## src/rtl/rv32i_types.sv

```systemverilog
// Shared RV32I pipeline types used by the MEM stage: funct3 encodings,
// write-back select, the EX/MEM and MEM/WB register layouts and the
// data-memory handshake state enum.
package rv32i_types;

  // Load funct3 encodings.
  localparam logic [2:0] load_f3_lb  = 3'b000;
  localparam logic [2:0] load_f3_lh  = 3'b001;
  localparam logic [2:0] load_f3_lw  = 3'b010;
  localparam logic [2:0] load_f3_lbu = 3'b100;
  localparam logic [2:0] load_f3_lhu = 3'b101;

  // Store funct3 encodings.
  localparam logic [2:0] store_f3_sb = 3'b000;
  localparam logic [2:0] store_f3_sh = 3'b001;
  localparam logic [2:0] store_f3_sw = 3'b010;

  // Which value the write-back stage commits to the register file.
  typedef enum logic [1:0] {
    wb_sel_alu  = 2'b00,
    wb_sel_cmp  = 2'b01,
    wb_sel_lui  = 2'b10,
    wb_sel_load = 2'b11
  } wb_sel_t;

  typedef struct packed {
    logic    regf_we;
    wb_sel_t wb_sel;
  } wb_ctrl_t;

  typedef struct packed {
    logic [2:0] funct3;
  } mem_ctrl_t;

  // Data-memory handshake states of the MEM stage.
  typedef enum logic [1:0] {
    IDLE = 2'b00,
    BUSY = 2'b01,
    DONE = 2'b10
  } mem_state_t;

  typedef struct packed {
    logic        valid_s;
    mem_ctrl_t   mem_ctrl;
    logic [31:0] dmem_addr_s;
    logic [3:0]  dmem_rmask_s;
    logic [3:0]  dmem_wmask_s;
    logic [31:0] dmem_wdata_s;
    logic [31:0] mem_addr_s;
    logic [31:0] alu_out_s;
    logic [31:0] u_imm_s;
    logic        br_en_s;
    wb_ctrl_t    wb_ctrl;
    logic [4:0]  rd_s;
    logic [4:0]  rs1_s;
    logic [4:0]  rs2_s;
    logic [31:0] pc_s;
    logic [63:0] order_s;
    logic [31:0] inst_s;
  } ex_mem_stage_reg_t;

  typedef struct packed {
    logic        valid_s;
    mem_ctrl_t   mem_ctrl;
    wb_ctrl_t    wb_ctrl;
    logic [4:0]  rd_s;
    logic [4:0]  rs1_s;
    logic [4:0]  rs2_s;
    logic [31:0] pc_s;
    logic [63:0] order_s;
    logic [31:0] inst_s;
    logic [31:0] alu_out_s;
    logic [31:0] u_imm_s;
    logic        br_en_s;
    logic [31:0] load_data_s;
    logic [31:0] mem_addr_s;
    logic [31:0] dmem_addr_s;
    logic [3:0]  dmem_rmask_s;
    logic [3:0]  dmem_wmask_s;
    logic [31:0] dmem_wdata_s;
    logic [31:0] dmem_rdata_s;
  } mem_wb_stage_reg_t;

endpackage

```

## src/rtl/mem_stage_load_align.sv

```systemverilog
// Combinational load formatter: picks the addressed byte/halfword out of
// the raw memory word and sign- or zero-extends it according to funct3.
module load_align
  import rv32i_types::*;
(
  input  logic [2:0]  funct3,
  input  logic [1:0]  addr,
  input  logic [31:0] rdata,
  output logic [31:0] result
);

  logic [7:0]  byte_v;
  logic [15:0] half_v;

  // Lane selection: byte by the low two address bits, halfword by bit 1.
  always_comb begin
    byte_v = rdata[7:0];
    case (addr)
      2'd0: byte_v = rdata[7:0];
      2'd1: byte_v = rdata[15:8];
      2'd2: byte_v = rdata[23:16];
      2'd3: byte_v = rdata[31:24];
      default: byte_v = rdata[7:0];
    endcase
    half_v = addr[1] ? rdata[31:16] : rdata[15:0];
  end

  // Extension by load type; lw and any unknown encoding pass the word through.
  always_comb begin
    result = rdata;
    case (funct3)
      load_f3_lb:  result = {{24{byte_v[7]}}, byte_v};
      load_f3_lbu: result = {24'd0, byte_v};
      load_f3_lh:  result = {{16{half_v[15]}}, half_v};
      load_f3_lhu: result = {16'd0, half_v};
      default:     result = rdata;
    endcase
  end

endmodule

```

## src/rtl/mem_stage.sv

```systemverilog
// MEM pipeline stage: issues one data-memory request per load/store, holds
// the pipeline until the response, buffers a response that arrives while the
// rest of the pipeline is stalled, formats load data and registers MEM/WB.
module mem_stage
  import rv32i_types::*;
(
  input  logic              clk,
  input  logic              rst,
  input  logic              move,
  input  ex_mem_stage_reg_t ex_mem_reg,
  output logic [31:0]       dmem_addr,
  output logic [3:0]        dmem_rmask,
  output logic [3:0]        dmem_wmask,
  output logic [31:0]       dmem_wdata,
  input  logic [31:0]       dmem_rdata,
  input  logic              dmem_resp,
  output logic              dmem_stall,
  output logic [31:0]       forward_mem_v,
  output mem_wb_stage_reg_t mem_wb_reg
);

  mem_state_t  state;
  mem_state_t  next_state;
  logic [31:0] hold_q;
  logic        capture;
  logic        mem_op;
  logic [31:0] raw_rdata;
  logic [31:0] load_data;

  assign mem_op = ex_mem_reg.valid_s &
                  (|(ex_mem_reg.dmem_rmask_s | ex_mem_reg.dmem_wmask_s));

  // State register; reset drops any in-flight access back to IDLE.
  always_ff @(posedge clk or negedge rst) begin
    if (!rst) begin
      state <= IDLE;
    end else begin
      state <= next_state;
    end
  end

  // Next state and memory request/stall outputs. The request is visible for
  // the single IDLE cycle only, so memory never sees a repeated request.
  // Responses outside BUSY fall through untouched.
  always_comb begin
    next_state = state;
    dmem_addr  = 32'd0;
    dmem_rmask = 4'd0;
    dmem_wmask = 4'd0;
    dmem_wdata = 32'd0;
    dmem_stall = 1'b0;
    capture    = 1'b0;
    if (rst) begin
      case (state)
        IDLE: begin
          if (mem_op) begin
            dmem_addr  = ex_mem_reg.dmem_addr_s;
            dmem_rmask = ex_mem_reg.dmem_rmask_s;
            dmem_wmask = ex_mem_reg.dmem_wmask_s;
            dmem_wdata = ex_mem_reg.dmem_wdata_s;
            dmem_stall = 1'b1;
            next_state = BUSY;
          end
        end
        BUSY: begin
          dmem_stall = ~dmem_resp;
          if (dmem_resp) begin
            if (move) begin
              next_state = IDLE;
            end else begin
              capture    = 1'b1;
              next_state = DONE;
            end
          end
        end
        DONE: begin
          if (move) begin
            next_state = IDLE;
          end
        end
        default: next_state = IDLE;
      endcase
    end
  end

  // Hold register keeps a response that arrived while the pipeline was frozen.
  always_ff @(posedge clk or negedge rst) begin
    if (!rst) begin
      hold_q <= 32'd0;
    end else if (capture) begin
      hold_q <= dmem_rdata;
    end
  end

  // Raw word for formatting: buffered copy in DONE, live bus otherwise.
  always_comb begin
    raw_rdata = (state == DONE) ? hold_q : dmem_rdata;
  end

  load_align u_load_align (
    .funct3 (ex_mem_reg.mem_ctrl.funct3),
    .addr   (ex_mem_reg.mem_addr_s[1:0]),
    .rdata  (raw_rdata),
    .result (load_data)
  );

  // Forwarding value for EX: whatever this instruction will write that is
  // already known here. Load data is deliberately excluded.
  always_comb begin
    forward_mem_v = ex_mem_reg.alu_out_s;
    case (ex_mem_reg.wb_ctrl.wb_sel)
      wb_sel_lui: forward_mem_v = ex_mem_reg.u_imm_s;
      wb_sel_cmp: forward_mem_v = {31'd0, ex_mem_reg.br_en_s};
      default:    forward_mem_v = ex_mem_reg.alu_out_s;
    endcase
  end

  // MEM/WB register: valid bubbles whenever the pipeline does not advance,
  // payload only loads on advance so it holds steady during stalls.
  always_ff @(posedge clk or negedge rst) begin
    if (!rst) begin
      mem_wb_reg <= '0;
    end else begin
      mem_wb_reg.valid_s <= move & ex_mem_reg.valid_s;
      if (move) begin
        mem_wb_reg.mem_ctrl     <= ex_mem_reg.mem_ctrl;
        mem_wb_reg.wb_ctrl      <= ex_mem_reg.wb_ctrl;
        mem_wb_reg.rd_s         <= ex_mem_reg.rd_s;
        mem_wb_reg.rs1_s        <= ex_mem_reg.rs1_s;
        mem_wb_reg.rs2_s        <= ex_mem_reg.rs2_s;
        mem_wb_reg.pc_s         <= ex_mem_reg.pc_s;
        mem_wb_reg.order_s      <= ex_mem_reg.order_s;
        mem_wb_reg.inst_s       <= ex_mem_reg.inst_s;
        mem_wb_reg.alu_out_s    <= ex_mem_reg.alu_out_s;
        mem_wb_reg.u_imm_s      <= ex_mem_reg.u_imm_s;
        mem_wb_reg.br_en_s      <= ex_mem_reg.br_en_s;
        mem_wb_reg.load_data_s  <= load_data;
        mem_wb_reg.mem_addr_s   <= ex_mem_reg.mem_addr_s;
        mem_wb_reg.dmem_addr_s  <= ex_mem_reg.dmem_addr_s;
        mem_wb_reg.dmem_rmask_s <= ex_mem_reg.dmem_rmask_s;
        mem_wb_reg.dmem_wmask_s <= ex_mem_reg.dmem_wmask_s;
        mem_wb_reg.dmem_wdata_s <= ex_mem_reg.dmem_wdata_s;
        mem_wb_reg.dmem_rdata_s <= raw_rdata;
      end
    end
  end

endmodule

```

## config.mk

```make
export PLATFORM = ihp-sg13g2
export DESIGN_NAME = mem_stage
export DESIGN_NICKNAME = d
export VERILOG_FILES = /design/src/rtl/rv32i_types.sv /design/src/rtl/mem_stage_load_align.sv /design/src/rtl/mem_stage.sv
export SDC_FILE = /design/constraint.sdc
export NUM_CORES = 1
export LEC_CHECK = 0
export ABC_AREA = 0
export BUFFER_PORTS_ARGS = -buffer_cell sg13g2_buf_2
export CORE_MARGIN = 24
export CORE_UTILIZATION = 44
export CTS_CLUSTER_SIZE = 7
export DETAILED_ROUTE_END_ITERATION = 7
export GPL_TIMING_DRIVEN = 0
export PLACE_DENSITY_LB_ADDON = 0.1
export SYNTH_ARGS = -nofsm -noshare
export SYNTH_HDL_FRONTEND = slang
export SYNTH_SLANG_ARGS = --single-unit
```

## constraint.sdc

```tcl
create_clock -name clk -period 1.1 [get_ports clk]
set_input_delay 0.055 -clock clk [delete_from_list [all_inputs] [get_ports clk]]
set_output_delay 0.055 -clock clk [all_outputs]
set_load 0.005 [all_outputs]
```

==> results of run 1 <==
## layout by cell type (no fill, tap or decap), types with 19 or more instances in the layout
| cell | n |
|---|---|
| o21ai_1 | 27 |
| buf_2 | 874 |
| dlygate4sd3_1 | 348 |
| inv_1 | 51 |
| buf_16 | 93 |
| a22oi_1 | 53 |
| mux2_2 | 23 |
| or2_1 | 19 |
| and2_1 | 94 |
| dfrbpq_1 | 415 |
| mux2_1 | 425 |
| buf_1 | 179 |
| buf_8 | 39 |
## cells by family (layout without fill, tap and decap cells)
group | after synthesis | count (layout) | synth area share (%)
buffers and inverters | 142 | 1603 | 3.843
AO/OA/AOI/OAI | 120 | 120 | 4.058
AND/OR/NAND/NOR | 166 | 166 | 4.823
flip-flops | 417 | 417 | 62.35
multiplexers | 449 | 449 | 24.93
## power groups by stage
stage | Combinational (mW) | Clock [mW] | Sequential [mW]
2_1_floorplan | 2.29 | 0 | 23.5
3_3_place_gp | 5.33 | 0 | 24.0
3_5_place_dp | 5.52 | 0 | 23.6
4_1_cts | 6.70 | 15.7 | 23.5
5_1_grt | 7.38 | 16.3 | 23.7
6_report | 6.98 | 15.8 | 23.6
## area by class of cell
type,instances,area (µm²),area share [%]
plain buffers,88,1123,2.153
multi-input cells,735,11160,21.39
clock buffers,84,3690,7.073
inverters,54,303.0,0.5807
flip-flops and latches,417,20430,39.16
repair buffers,1377,15470,29.65
## routing by layer
metal   GRT usage (%)  vias up
Metal1              -     7841
Metal2          35.96     8596
Metal3          24.88      583
Metal4         0.5315        2
Metal5              0        -
## worst max-delay path, delay by kind of cell, from the launching register on
kind                   cells  cell delay (ns)
DFF                        1             0.18
and+or+nand+nor            2             0.20
AOI/OAI and AO/OA          1             0.08
buffers and inverters      8             0.61
## metrics by stage
step / setup slack [ns] / instance area [µm²] / cells
6_report: -0.4241 / 52170 / 2755
5_1_grt: -0.5561 / 52170 / 2755
4_1_cts: -0.4743 / 51750 / 2742
3_5_place_dp: -1.624 / 41470 / 2283
3_3_place_gp: -4.963 / 40370 / 2132
2_1_floorplan: 0.02193 / 32770 / 1294
## worst paths after layout
| check | cells after the start | slack (ns) | to | from |
|---|---|---|---|---|
| worst max-delay path | 11 | -0.42 | dmem_addr[30] | state[0]$_DFFE_PN0P_ |
| max in group asynchronous | 5 | 0.07 | mem_wb_reg[292]$_DFFE_PN0P_ | rst |
| worst min-delay path | 1 | 0.02 | state[0]$_DFFE_PN0P_ | rst |
| min in group clk | 5 | 0.07 | mem_wb_reg[150]$_DFFE_PN0P_ | ex_mem_reg[317] |
| worst min register to register | 2 | 0.29 | mem_wb_reg[381]$_DFFE_PN0P_ | mem_wb_reg[381]$_DFFE_PN0P_ |
| worst max register to register | 12 | -0.32 | mem_wb_reg[159]$_DFFE_PN0P_ | state[1]$_DFFE_PN0P_ |
## timing repair
item / CTS / global route
setup endpoints to repair: 203 / 225
setup buffers: 29 / 18
resized for setup: 116 / 54
hold buffers: 348 / 0
pin swaps: 31 / 21
endpoints found under the hold margin: 372 / 0
==> impl_results.md, run 1 <==
* Arr. time, crit path at ~1.5 ns
* Total Wirelength at around 120,000 µm
* Core area at around 0.073 mm²
* Largest net degree at the start of global routing at 17
* Period minus WS final at 1.524 ns
* TritonCTS clock tree: done
* Final Util at between 70% and 80%
* Die Wd at between 300 and 400 µm
* Uppermost routed layer: Metal5
* Comb pwr share at 15.1%
* Most frequent CP cell: buf_16
* Critical path class: register to primary output
* Worst Hold Class: input pin to async pin
* Hpwl dp at 93,590 µm
* # diodes at 0
* Die height at 320.9 µm
* Max reg flops at around 380
* Crit start category: register
* FP Rows at 71
* Synth Register Bits at roughly 420
* Clock buffer depth at 3
* Pwr Density at between 800 and 900 mW/mm²
* Area Growth Syn to Fin at 59.22%
* Cell internal pwr at between 30 and 40 mW
* Mapped Avg Cell Area at about 25 µm²
* DR DRC count at 0
* Port Buf Inserts at 838
* Synthesized Nets at about 1,600
* Clk sinks at ~420
* Die area at 0.1030 mm²
* Skew-Pair Late Insertion Delay at 0.41 ns
* Via count at 17,020
* Crit share post-route at 138.6%
* Share of cells above drive strength 1 at approximately two fifths
* Sequential power share at between 50 and 60%
* Sequential area share after synthesis at slightly above 60%
* Worst-margin pin slew at ~0.37 ns
* Worst vdd ir at approximately 16 mV
* DR WL/cell at ~45 µm
* DRT iter0 DRCs at 1,140
* GRT overflow at 0
* FILL cells at roughly 2,900
* Failing checks: fanout limit, setup timing
* Final hold vios at 0
* Synthesized cell area at between 0.03 and 0.04 mm²
* Nets at 3,105
* Worst clock skew at between 0.006 and 0.007 ns
* CP Max Fanout at 8
* Synth top area share at 62.35%
* Routed vias/inst at ~6.2
* DRT Metal2 WL at about 62,000 µm
* Htree depth at 4
* Crit. End Element: primary output
* Clock Power Share at 34.0%
* Initial antenna violation count at 0
* Tapcell Cnt at 0
* Setup ws final at -0.4241 ns
* Synth top cells by count: 447 x mux2_1, 417 x dfrbpq_1, 97 x and2_1
* Yosys Warn Count at 1
* Max_cap viols at 0
* Max stage delay on crit path at about 0.18 ns
* Post-synth cell types at 30
* CTS Buf Count at 77
* Vias in the first global route at 17,800
* Metal4 wire length at approximately 4700 µm
* CP max stage cell: dfrbpq_2
* Initial Util at about 45%
* Leakage at roughly 1900 nW
* Max-fanout violation count at 1
* First-pass DRT Iterations at 4
* CP required at around 1.0 ns
* Top Ports at between 800 and 900
* CP Cell Sequence: nor3_2 > buf_8 > buf_16 > inv_4 > a21oi_2 > buf_8 > buf_16 > buf_16 > buf_16 > and2_1 > buf_2
* First-pass GRT wire length at 167,900 µm
* Unrepaired setup endpoints after global routing: true
* Clock root cell: buf_8
* Area leader, netlist: dfrbpq_1
* Switching component of the power at around 9 mW
* Metal3 wire len at 56,950 µm
* Status: finished, violations left
* Synth area leaders: dfrbpq_1 62%, mux2_1 25%, and2_1 2.7%, a22oi_1 1.8%, buf_1 0.89%
* Rel. slew slack at between 80 and 90%
* Synth Flop Type: dfrbpq_1
* Top-count cell post-synth: mux2_1
* Post-route ant nets at 0
* Fin. max-slew vios at 0
* Gpl congestion at ~0.66
* Final Hold Slack at approximately 0.017 ns
* Gr usage total at between 10% and 20%
* Max Clock Freq at between 0.6 and 0.7 GHz
* Syn Inst Count at 1,294
* Setup-failing EPs final at 153
* Clock transition at the registers of the reported paths at approximately 0.020 ns
* Total negative slack at -41.78 ns
* Sw Share at 18.97%
* Pwr Total at 46.32 mW
No activity file was read; power rests on OpenSTA's default activity.
==> inputs of run 2 (changes only) <==
--- a/config.mk
+++ b/config.mk
@@ -8,7 +8,8 @@
 export ABC_AREA = 0
 export BUFFER_PORTS_ARGS = -buffer_cell sg13g2_buf_2
 export CORE_MARGIN = 24
-export CORE_UTILIZATION = 44
+export CORE_UTILIZATION = 45
+export CTS_BUF_LIST = sg13g2_buf_4 sg13g2_buf_8
 export CTS_CLUSTER_SIZE = 7
 export DETAILED_ROUTE_END_ITERATION = 7
 export GPL_TIMING_DRIVEN = 0
==> run 2 against run 1 <==
The flow still finishes with violations (fanout limit, setup timing). Highest routed layer unchanged. Worst setup slack improved by 0.053 ns. Critical path depth decreased by 1. Design area decreased by 2.1%. Hold slack improved by 0.12 ns. Total power decreased by 13%. Largest power group unchanged. Clock power decreased by 39%. Register-to-register slack improved by 0.02 ns. Wire length increased by 0.82%. Non-clock buffer count increased by 21. Core utilization increased by 0.25 points.
==> impl_results.md, run 2 (same netlist as run 1, synthesis figures left out) <==
* CP required at ~1.0 ns
* Initial Util at between 40 and 50%
* Fin cells at roughly 2,800
* DR WL/cell at 44.93 µm
* Max stage delay on crit path at ~0.18 ns
* Sequential power share at roughly 58%
* FP Rows at 70
* GRT overflow at 0
* First-pass DRT Iterations at 4
* Clock Power Share at a little under a quarter
* CP Cell Sequence: nor3_2 > buf_8 > inv_4 > a21oi_2 > buf_8 > buf_16 > buf_16 > buf_16 > and2_1 > buf_2
* Post-route cell area at slightly above 0.05 mm²
* Setup ws final at -0.3713 ns
* Largest net degree at the start of global routing at 17
* Routed vias/inst at ~6.2
* DR DRC count at 0
* CTS Buf Count at 77
* Sw Share at 19.65%
* Final Util at between 70% and 80%
* Via count at 17,190
* Hpwl dp at approximately 94,000 µm
* Setup-failing EPs final at ~160
* Period minus WS final at between 1 and 1.5 ns
* Critical path class: register to primary output
* Die area at 0.1010 mm²
* Worst clock skew at around 0.0084 ns
* Cell internal pwr at roughly 32 mW
* Clock transition at the registers of the reported paths at around 0.03 ns
* Switching component of the power at slightly below 8 mW
* FILL cells at 2,841
* Max-fanout violation count at 1
* Worst vdd ir at 17.78 mV
* Clock root cell: buf_8
* # diodes at 0
* Final hold vios at 0
* Arr. time, crit path at about 1.4 ns
* Gr usage total at 15.33%
* Worst-margin pin slew at roughly 0.35 ns
* Cells after DPL at roughly 2,300
* Commonest non-fill, non-tap cell in the layout: buf_2
* Htree depth at 4
* Pwr Density at just under 800 mW/mm²
* Status: finished, violations left
* Port Buf Inserts at roughly 840
* Unrepaired setup endpoints after global routing: true
* Die Wd at 317.8 µm
* Share of cells above drive strength 1 at between 40% and 50%
* Core area at 0.07138 mm²
* Leakage at around 1800 nW
* Most frequent CP cell: buf_16
* Clk sinks at 417
* Comb pwr share at between 15 and 20%
* Skew-Pair Late Insertion Delay at approximately 0.34 ns
* Setup slack at placement at -1.515 ns
* Area Growth Syn to Fin at 55.87%
* Pwr Total at between 40 and 50 mW
* Final Hold Slack at between 0.1 and 0.15 ns
* Crit. End Element: primary output
* Commonest non-fill, non-tap cells in the layout: 892 x buf_2, 422 x mux2_1, 415 x dfrbpq_1, 348 x dlygate4sd3_1, 173 x buf_1
* First-pass GRT wire length at 168,700 µm
* DRT iter0 DRCs at about 1,200
* Crit start category: register
* Fin. max-slew vios at 0
* Placed Area at between 0.04 and 0.05 mm²
* TritonCTS clock tree: done
* CP Max Fanout at 8
* Top Ports at around 840
* Max reg flops at about 380
* Crit share post-route at 133.8%
* Nets at 3,126
* Vias in the first global route at between 15,000 and 20,000
* Die height at roughly 320 µm
* Max Clock Freq at 0.6797 GHz
* Initial antenna violation count at 1
* Rel. slew slack at 86.22%
* Gpl congestion at about 0.65
* Worst Hold Class: input pin to register
* Tapcell Cnt at 0
* Total Wirelength at between 100,000 and 150,000 µm
* Total negative slack at -38.63 ns
* Failing checks: fanout limit, setup timing
* Clock buffer depth at 3
* Max_cap viols at 0
* Post-route ant nets at 0
* CP max stage cell: dfrbpq_2
run 2: changes by cell type in the layout (fill, tap and decap cells not counted), moves of 3 or more:
cell | before | now
buf_16 | 93 | 26
a21oi_2 | 11 | 14
mux2_1 | 425 | 422
and2_1 | 94 | 91
mux2_2 | 23 | 26
buf_1 | 179 | 173
buf_8 | 39 | 115
a21oi_1 | 12 | 9
buf_2 | 874 | 892
and2_2 | 3 | 6
run 2: power groups by stage:
stage	Sequential (mW)	Combinational, mW	Clock (mW)
finish	23.6	7.18	9.61
global route	23.7	7.57	10.2
CTS	23.5	6.80	9.50
detailed placement	23.6	5.51	0
global placement	24.0	5.33	0
floorplan	23.5	2.29	0
run 2: routing by layer:
metal / global-route usage [%] / wire length [µm] / up-vias
Metal2: 36.65 / 62650 / 8684
Metal1: - / - / 7878
Metal4: 0.8497 / 5521 / 8
Metal5: 0.1710 / 384 / -
Metal3: 24.85 / 56160 / 621
run 2: repair_timing:
| action | in CTS | in global routing |
|---|---|---|
| hold buffers | 348 | 0 |
| gates resized for setup | 147 | 75 |
| setup buffers | 48 | 35 |
| hold endpoints to repair | 349 | 0 |
| setup endpoints to repair | 262 | 271 |
| pin swaps | 51 | 24 |
run 2: critical path, delay by kind of cell, from the launching register on:
family / cells / cell delay, ns
AOI/OAI and AO/OA: 1 / 0.08
buffers and inverters: 7 / 0.54
DFF: 1 / 0.18
and+or+nand+nor: 2 / 0.27
run 2: area by class of cell:
cell class                      instances  area, µm²  share of cell area (%)
Buffer                                 86       1181                   2.313
Inverter                               54      303.0                  0.5933
Timing Repair Buffer                 1400      16010                   31.35
Multi-Input combinational cell        735      11200                   21.94
Sequential cell                       417      20430                   40.00
Clock buffer                           82       1934                   3.787
Clock inverter                          2      10.89                 0.02131
run 2: path summary, 6_finish.rpt:
| kind | start | slack [ns] | depth (start not counted) | to |
|---|---|---|---|---|
| worst min-delay path | ex_mem_reg[212] | 0.13 | 5 | mem_wb_reg[140]$_DFFE_PN0P_ |
| worst max-delay path | state[0]$_DFFE_PN0P_ | -0.37 | 10 | dmem_addr[6] |
| min in group asynchronous | rst | 0.18 | 3 | mem_wb_reg[31]$_DFFE_PN0P_ |
| worst max register to register | state[1]$_DFFE_PN0P_ | -0.30 | 10 | mem_wb_reg[141]$_DFFE_PN0P_ |
| worst min register to register | mem_wb_reg[381]$_DFFE_PN0P_ | 0.30 | 2 | mem_wb_reg[381]$_DFFE_PN0P_ |
| max in group asynchronous | rst | 0.05 | 5 | mem_wb_reg[196]$_DFFE_PN0P_ |
==> inputs of run 3 (changes only) <==
--- a/config.mk
+++ b/config.mk
@@ -16,4 +16,5 @@
 export PLACE_DENSITY_LB_ADDON = 0.1
 export SYNTH_ARGS = -nofsm -noshare
 export SYNTH_HDL_FRONTEND = slang
+export SYNTH_HIERARCHICAL = 1
 export SYNTH_SLANG_ARGS = --single-unit
==> run 3 against run 2 <==
The flow still finishes with violations (fanout limit, setup timing). Clock power fell by 0.8%. Combinational power rose by 2%. Design area rose by 1.0%. Cell count rose by 0.32%. Sequential cell count did not move. Maximum frequency fell by 5.5%.
==> impl_results.md, run 3 <==
* Status: finished, violations left
* Failing checks: fanout limit, setup timing
* Synth Flop Type: dfrbpq_1
* Share of cells above drive strength 1 at a little over two fifths
* Synthesized Nets at 1,653
* Die height at 319.0 µm
* Gpl congestion at between 0.6 and 0.7
* Core area at about 0.073 mm²
* Worst vdd ir at roughly 13 mV
* Initial antenna violation count at 0
* Via count at ~17,000
* Worst Hold Path EP: mem_wb_reg[168]$_DFFE_PN0P_
* Fin. max-slew vios at 0
* Reg2Reg Depth at 12
* Hpwl dp at between 80,000 and 90,000 µm
* Max-fanout violation count at 1
* Synth top area share at around 60%
* Mapped Avg Cell Area at 25.45 µm²
* Max Clock Freq at around 0.64 GHz
* Nets at 3,133
* Largest net degree at the start of global routing at 17
* Die area at a little over 0.1 mm²
* TritonCTS clock tree: done
* Worst Hold Class: input pin to register
* Max_cap viols at 0
* First-pass GRT wire length at about 160,000 µm
* Commonest non-fill, non-tap cells in the layout: 920 x buf_2, 463 x mux2_1, 415 x dfrbpq_1, 350 x dlygate4sd3_1, 156 x buf_1
* Worst hold path depth at 3
* Final Util at a little under three quarters
* Max reg flops at roughly 380
* Total negative slack at -39.41 ns
* Top Ports at 843
* Synth top cells by count: 482 x mux2_1, 417 x dfrbpq_1, 96 x inv_1
* Pwr Density at between 700 and 800 mW/mm²
* Reg-to-reg endpoint: mem_wb_reg[163]$_DFFE_PN0P_
* Arr. time, crit path at 1.78 ns
* Routed vias/inst at 6.080
* Area leader, netlist: dfrbpq_1
* Clock transition at the registers of the reported paths at about 0.030 ns
* Worst clock skew at 0.009608 ns
* Post-synth cell types at 29
* Crit start category: register
* CP required at 1.32 ns
* DR WL/cell at ~43 µm
* Period minus WS final at about 1.6 ns
* Setup ws final at -0.4577 ns
* Setup-failing EPs final at around 150
* Top-count cell post-synth: mux2_1
* Initial Util at around 45%
* Final hold vios at 0
* Syn Inst Count at 1,298
* Synth Register Bits at around 420
* Yosys Warn Count at 4
* Port Buf Inserts at between 800 and 900
* Gr usage total at between 10% and 20%
* # diodes at 0
* Post-route ant nets at 0
* DRT iter0 DRCs at 1,107
* Unrepaired setup endpoints after global routing: true
* Critical R2R Launch: state[0]$_DFFE_PN0P_
* Crit share post-route at 141.6%
* Hold_sp: move
* Clock root cell: buf_8
* Clock buffer depth at 3
* Clk sinks at between 400 and 500
* Tapcell Cnt at 0
* Skew-Pair Late Insertion Delay at approximately 0.34 ns
* Htree depth at 4
* DR DRC count at 0
* Rel. slew slack at 85.95%
* First-pass DRT Iterations at 5
* Crit. End Element: register
* Leakage at about 1900 nW
* Commonest non-fill, non-tap cell in the layout: buf_2
* Area Growth Syn to Fin at 56.21%
* Sequential area share after synthesis at between 60 and 70%
* Vias in the first global route at 18,100
* Synthesized cell area at 0.03304 mm²
* GRT overflow at 0
* CP Max Fanout at 8
* Critical path class: register to register
* CTS Buf Count at between 70 and 80
* FP Rows at a little over 70
* Worst-margin pin slew at ~0.35 ns
* Synth area leaders: dfrbpq_1 62%, mux2_1 26%, nor3_1 1.8%, a22oi_1 1.7%, inv_1 1.6%
* FF-to-FF setup slack at -0.46 ns
* Die Wd at about 320 µm
* Total Wirelength at between 100,000 and 150,000 µm
## run 3: stage by stage
step	setup WS, ns	hold WS, ns	cell area (µm²)	instances	total power, mW
6_report	-0.4577	0.07946	51610	2785	40.45
5_1_grt	-0.5015	0.05457	51610	2785	41.57
4_1_cts	-0.4552	0.04162	51180	2764	40.05
3_5_place_dp	-0.8775	0.2251	41800	2291	29.27
3_3_place_gp	-4.599	0.2155	40680	2137	29.42
2_1_floorplan	-0.2700	0.1415	33070	1298	25.96
## run 3: power by group
part	total [mW]	switching (mW)	internal (mW)
clock	9.53	4.10	5.43
sequential	23.6	0.780	22.9
combinational	7.30	2.98	4.32
total	40.5	7.85	32.6
## run 3: cell families (layout without fill, tap and decap cells)
family / Yosys count / count (layout) / share of synthesized area (%)
and+or+nand+nor: 123 / 123 / 3.405
buffers and inverters: 187 / 1674 / 5.102
DFF: 417 / 417 / 61.84
muxes: 487 / 487 / 26.88
AOI/OAI and AO/OA: 84 / 84 / 2.773
## run 3: layout make-up
class	count	area (µm²)
multi-input combinational	694	11440
fill	2849	21050
timing repair buffer	1403	15870
buffer	88	1403
clock inverter	5	29.03
clock buffer	81	1911
sequential	417	20430
inverter	97	529.8
## run 3: per-layer routing
| metal | part of all wire [%] | wire length [µm] | track usage [%] | vias up |
|---|---|---|---|---|
| Metal3 | 46 | 55670 | 24.30 | 596 |
| Metal2 | 50 | 59990 | 34.94 | 8435 |
| Metal5 | 0.16 | 199 | 0 | - |
| Metal1 | - | - | - | 7881 |
| Metal4 | 4.0 | 4881 | 0.8671 | 20 |
## run 3: worst max-delay path by stage
| stage | startpoint | depth (start not counted) | end | slack [ns] |
|---|---|---|---|---|
| 3_3_place_gp | rst | 6 | dmem_wdata[6] | -4.60 |
| 4_1_cts | state[0]$_DFFE_PN0P_ | 12 | mem_wb_reg[163]$_DFFE_PN0P_ | -0.46 |
| 2_1_floorplan | state[0]$_DFFE_PN0P_ | 10 | mem_wb_reg[156]$_DFFE_PN0P_ | -0.27 |
| 3_5_place_dp | state[0]$_DFFE_PN0P_ | 12 | mem_wb_reg[163]$_DFFE_PN0P_ | -0.88 |
| 6_report | state[0]$_DFFE_PN0P_ | 12 | mem_wb_reg[163]$_DFFE_PN0P_ | -0.46 |
| 5_1_grt | state[0]$_DFFE_PN0P_ | 12 | mem_wb_reg[161]$_DFFE_PN0P_ | -0.50 |
## run 3: what timing repair did
item                       in CTS  in global routing
gates resized for setup       187                 56
pin swaps                      26                 18
setup buffers                  40                 29
hold endpoints to repair      350                  0
hold buffers                  350                  0
setup endpoints to repair     202                170
## run 3: critical path: stages (launching register included)
cell	delay (ns)
dfrbpq_2	0.19
nand2b_2	0.11
buf_8	0.09
buf_16	0.08
buf_16	0.07
mux2_2	0.17
mux4_1	0.20
and2_1	0.09
buf_8	0.08
buf_16	0.07
buf_16	0.07
a21o_1	0.10
mux2_1	0.12
